`src/rtl/fifo_rd_stream.sv`:
```
// Read-side drain stage for synchronous_fifo: owns r_en and turns the FIFO's registered data_out into a valid/ready stream.
// Optional build macro FIFO_RD_STREAM_STATS_EN adds the 16-bit rd_count delivered-word counter.
module fifo_rd_stream #(
  parameter int DATA_WIDTH = 8
) (
  input  logic                  clk,
  input  logic                  rst,
  input  logic                  fifo_empty,
  input  logic [DATA_WIDTH-1:0] fifo_data,
  output logic                  fifo_rd_en,
  output logic                  m_valid,
  output logic [DATA_WIDTH-1:0] m_data,
  input  logic                  m_ready
`ifdef FIFO_RD_STREAM_STATS_EN
  ,
  output logic [15:0]           rd_count
`endif
);

  logic [DATA_WIDTH-1:0] skid_buf [0:2];
  logic [1:0]            wptr;
  logic [1:0]            rptr;
  logic [1:0]            occ;
  logic                  inflight;
  logic                  pop;
  logic [2:0]            fill;
  logic [1:0]            occ_next;

  function automatic logic [1:0] next_ptr(input logic [1:0] ptr);
    next_ptr = (ptr == 2'd2) ? 2'd0 : ptr + 2'd1;
  endfunction

  // Space check counts the word already in flight, so a capture always has a free slot.
  assign fill       = {1'b0, occ} + {2'b00, inflight};
  assign fifo_rd_en = !rst && !fifo_empty && (fill < 3'd3);

  assign m_valid  = (occ != 2'd0);
  assign pop      = m_valid && m_ready;
  assign occ_next = occ + {1'b0, inflight} - {1'b0, pop};

  always_comb begin
    m_data = '0;
    for (int i = 0; i < 3; i++) begin
      if (rptr == i[1:0]) m_data = skid_buf[i];
    end
  end

  always_ff @(posedge clk or posedge rst) begin
    if (rst) begin
      wptr     <= 2'd0;
      rptr     <= 2'd0;
      occ      <= 2'd0;
      inflight <= 1'b0;
      for (int i = 0; i < 3; i++) skid_buf[i] <= '0;
    end else begin
      inflight <= fifo_rd_en;
      occ      <= occ_next;
      if (inflight) begin
        for (int i = 0; i < 3; i++) begin
          if (wptr == i[1:0]) skid_buf[i] <= fifo_data;
        end
        wptr <= next_ptr(wptr);
      end
      if (pop) rptr <= next_ptr(rptr);
    end
  end

`ifdef FIFO_RD_STREAM_STATS_EN
  always_ff @(posedge clk or posedge rst) begin
    if (rst) begin
      rd_count <= 16'h0000;
    end else if (pop) begin
      rd_count <= rd_count + 16'h0001;
    end
  end
`endif

endmodule

```
`config.mk`:
```
export PLATFORM = asap7
export DESIGN_NAME = fifo_rd_stream
export DESIGN_NICKNAME = d
export VERILOG_FILES = /design/src/rtl/fifo_rd_stream.sv
export SDC_FILE = /design/constraint.sdc
export NUM_CORES = 1
export LEC_CHECK = 0
export ABC_AREA = 1
export ABC_CLOCK_PERIOD_IN_PS = 400
export BUFFER_PORTS_ARGS = -buffer_cell BUFx3_ASAP7_75t_R
export CAP_MARGIN = 20
export CELL_PAD_IN_SITES_DETAIL_PLACEMENT = 0
export CELL_PAD_IN_SITES_GLOBAL_PLACEMENT = 1
export CORE_MARGIN = 1
export CORE_UTILIZATION = 31
export CORNER = BC
export CTS_BUF_LIST = BUFx8_ASAP7_75t_R BUFx16f_ASAP7_75t_R
export DETAILED_ROUTE_END_ITERATION = 6
export HOLD_SLACK_MARGIN = 2.0
export PLACE_DENSITY_LB_ADDON = 0.1
export RECOVER_POWER = 50
export SYNTH_ARGS = -nofsm -noshare
export SYNTH_HDL_FRONTEND = slang
export SYNTH_SLANG_ARGS = --single-unit
```
`constraint.sdc`:
```
# times in ps, capacitances in fF
create_clock -name clk -period 400 [get_ports clk]
set_input_delay 20 -clock clk [delete_from_list [all_inputs] [get_ports clk]]
set_output_delay 20 -clock clk [all_outputs]
set_load 2 [all_outputs]
```
==> results.sh <==
export IMPL_htree_levels=2
export IMPL_synth_comb_area_leader="simple AND/OR/NAND/NOR gates"
export IMPL_clock_latency_ps=35
export IMPL_crit_family="simple AND/OR/NAND/NOR gates"
export IMPL_grt_pass1_wl_um=829
export IMPL_leakagePower_nw=15.5
export IMPL_slew_viol_final=0
export IMPL_yosysTopAreaCellShare=0.424
export IMPL_critPathBufInv=2
export IMPL_drv_cap=0
export IMPL_dr_first_iter_drc_count=48
export IMPL_drcViolationCount=0
export IMPL_fin_tns_setup_ps=0
export IMPL_wirelength_um=508
export IMPL_hold_class="in2reg"
export IMPL_clk_path_buf_depth=2
export IMPL_drt_pass1_iter_count=2
export IMPL_die_x_um=11.5
export IMPL_reg2reg_depth=5
export IMPL_m4_length_um=25
export IMPL_ant_nets=0
export IMPL_ys_top_cells_by_area="DFFASRHQNx1 42%, NAND2x1 15%, NAND3x1 10%, OAI21x1 8.8%, NOR2x1 7.9%"
export IMPL_end_kind="primary output"
export IMPL_post_dp_hpwl_um=352
export IMPL_r2r_slack_ps=203
export IMPL_timing_fmax_mhz=4580
export IMPL_ys_seq_elements=31
export IMPL_rsz0062_at_grt="no"
export IMPL_cpMostUsedCell="NAND2x1"
export IMPL_die_area_sq_um=131
export IMPL_netlist_instances=202
export IMPL_io_pins=22
export IMPL_syn_area_sq_um=27.7
export IMPL_yosysWarnings=1
export IMPL_max_slew_margin=0.373
export IMPL_place_ws_ps=204
export IMPL_num_rows=34
export IMPL_slowest_stage="DFFASRHQNx1"
export IMPL_status="finished clean"
export IMPL_crit_type="reg2out"
export IMPL_start_util=0.322
export IMPL_cp_arrival_ps=198
export IMPL_p_per_area_mw_per_mm2=21200
export IMPL_yosysSeqAreaShare=0.424
export IMPL_holdPathStages=3
export IMPL_coreArea_sq_um=86.3
export IMPL_grt_usage=0.0506
export IMPL_crit_chain="NAND2x1 -> INVx1 -> NAND2x1 -> NAND3x1 -> BUFx3"
export IMPL_cts_tree="done"
export IMPL_nNetsFinal=278
export IMPL_syn_avg_cell_area_sq_um=0.137
export IMPL_grt_pass1_vias=1700
export IMPL_post_drt_wl_per_cell_um=1.53
export IMPL_mostFrequentLayoutCells="49 x NAND2x1, 34 x INVx1, 31 x DFFASRHQNx1, 31 x TIEHIx1, 25 x NOR2x1"
export IMPL_hold_viol=0
export IMPL_setup_violations=0
export IMPL_numClockSinks=31
export IMPL_vias_per_cell=5.23
export IMPL_synth_simple_gate_area_frac=0.359
export IMPL_path_max_fanout=8
export IMPL_cts_buffers=5
export IMPL_synth_xor_area_share=0.0116
export IMPL_drive_gt1_frac=0.170
export IMPL_synth_compound_area_frac=0.128
export IMPL_vdd_drop_max_mv=4.03
export IMPL_start_kind="flop"
export IMPL_overflow=0
export IMPL_crit_cells=5
export IMPL_clk_pin_slew_ps=10
export IMPL_fin_crit_sh=0.546
export IMPL_period_needed_ps=218
export IMPL_final_common_cell="NAND2x1"
export IMPL_wl_m3_um=249
export IMPL_die_y_um=11.5
export IMPL_crit_required_ps=380
export IMPL_tightest_slew_ps=201
export IMPL_place_congestion=0.512
export IMPL_io_buffer_count=21
export IMPL_synth_fa_ha_area_frac=0
export IMPL_fillers=497
export IMPL_area_growth_pct=22.8
export IMPL_m2_length_um=217
export IMPL_diodes=0
export IMPL_finClkSkew_ps=1.50
export IMPL_synth_distinct_cells=17
export IMPL_post_cts_resized=0
export IMPL_yosys_area_top_type="DFFASRHQNx1"
export IMPL_vias=1742
export IMPL_fin_ws_ps=182
export IMPL_worst_path_largest_cell_delay_ps=56
export IMPL_root_buffer="BUFx8"
export IMPL_grt_start_max_net_pins=32
what timing repair did:
action	CTS	global route
hold buffers	11	0
setup buffers	0	0
hold endpoints to repair	9	0
kinds of logic after synthesis:
kind of cell	Yosys count
flops	31
xor+xnor	2
other cells	1
compound gates	32
buf+inv	40
simple gates	96
registers in the layout, summed over array words and instances (netlist names):
register,cells
occ,2
inflight,1
rptr,2
wptr,2
skid_buf,24
synthesized netlist by cell type:
library cell and n:
NAND2x1 49, INVx1 33, DFFASRHQNx1 31, NOR2x1 25
OAI21x1 21, NAND3x1 18, AO21x1 8, BUFx2 3
AOI21x1 2, BUFx6f 2, NAND2x2 2, NOR2x2 2
XOR2x2 2, AOI211x1 1, INVx3 1, INVx4 1
TIEHIx1 1
power by group:
| part | switching, mW | internal, mW | leakage, nW |
|---|---|---|---|
| Clock | 0.0402 | 0.0571 | 0.777 |
| Combinational | 0.233 | 0.142 | 11.2 |
| Sequential | 0.0494 | 0.201 | 3.57 |
tightest hold or removal path: stages:
cell and delay (ps):
BUFx2 11, AOI211x1 7, BUFx2 14
path summary, 6_finish.rpt:
| path | start | to |
|---|---|---|
| max | rptr[0] | m_data[6] |
| min | rst | inflight |
| max reg2reg | wptr[1] | skid_buf[9] |
| min reg2reg | rptr[1] | rptr[1] |
| max in group asynchronous | rst | skid_buf[1] |
| min in group asynchronous | rst | inflight |
layout make-up:
type	instances	area, sq um	share of cell area
clock inverter	1	0.0437	0.00128
tap	68	1.98	0.0582
sequential	31	11.8	0.345
multi-input combinational	130	13.8	0.406
clock buffer	5	0.875	0.0257
timing repair buffer	32	2.61	0.0767
inverter	35	1.60	0.0471
tie	31	1.36	0.0398
metal layers:
layer | vias up | track usage | share of wire
M6 | 0 | 0 | 0
M3 | 37 | 0.100 | 0.49
M4 | 15 | 0.0180 | 0.049
M5 | 0 | 0.0165 | 0.030
M2 | 980 | 0.113 | 0.43
M7 | - | 0 | 0
M1 | 710 | - | -
through the flow:
step / hold WS (ps) / util / total power, mW / cell area [sq um] / instances
6_report: 5.27 / 0.395 / 0.722 / 34.0 / 333
5_1_grt: 5.13 / 0.395 / 0.754 / 34.0 / 333
4_1_cts: 2.91 / 0.395 / 0.733 / 34.1 / 333
3_5_place_dp: 28.1 / 0.375 / 0.632 / 32.4 / 316
3_3_place_gp: 28.3 / 0.375 / 0.632 / 32.4 / 316
2_1_floorplan: 20.4 / - / 0.555 / 29.0 / 232
(Power assumes the default switching activity.)
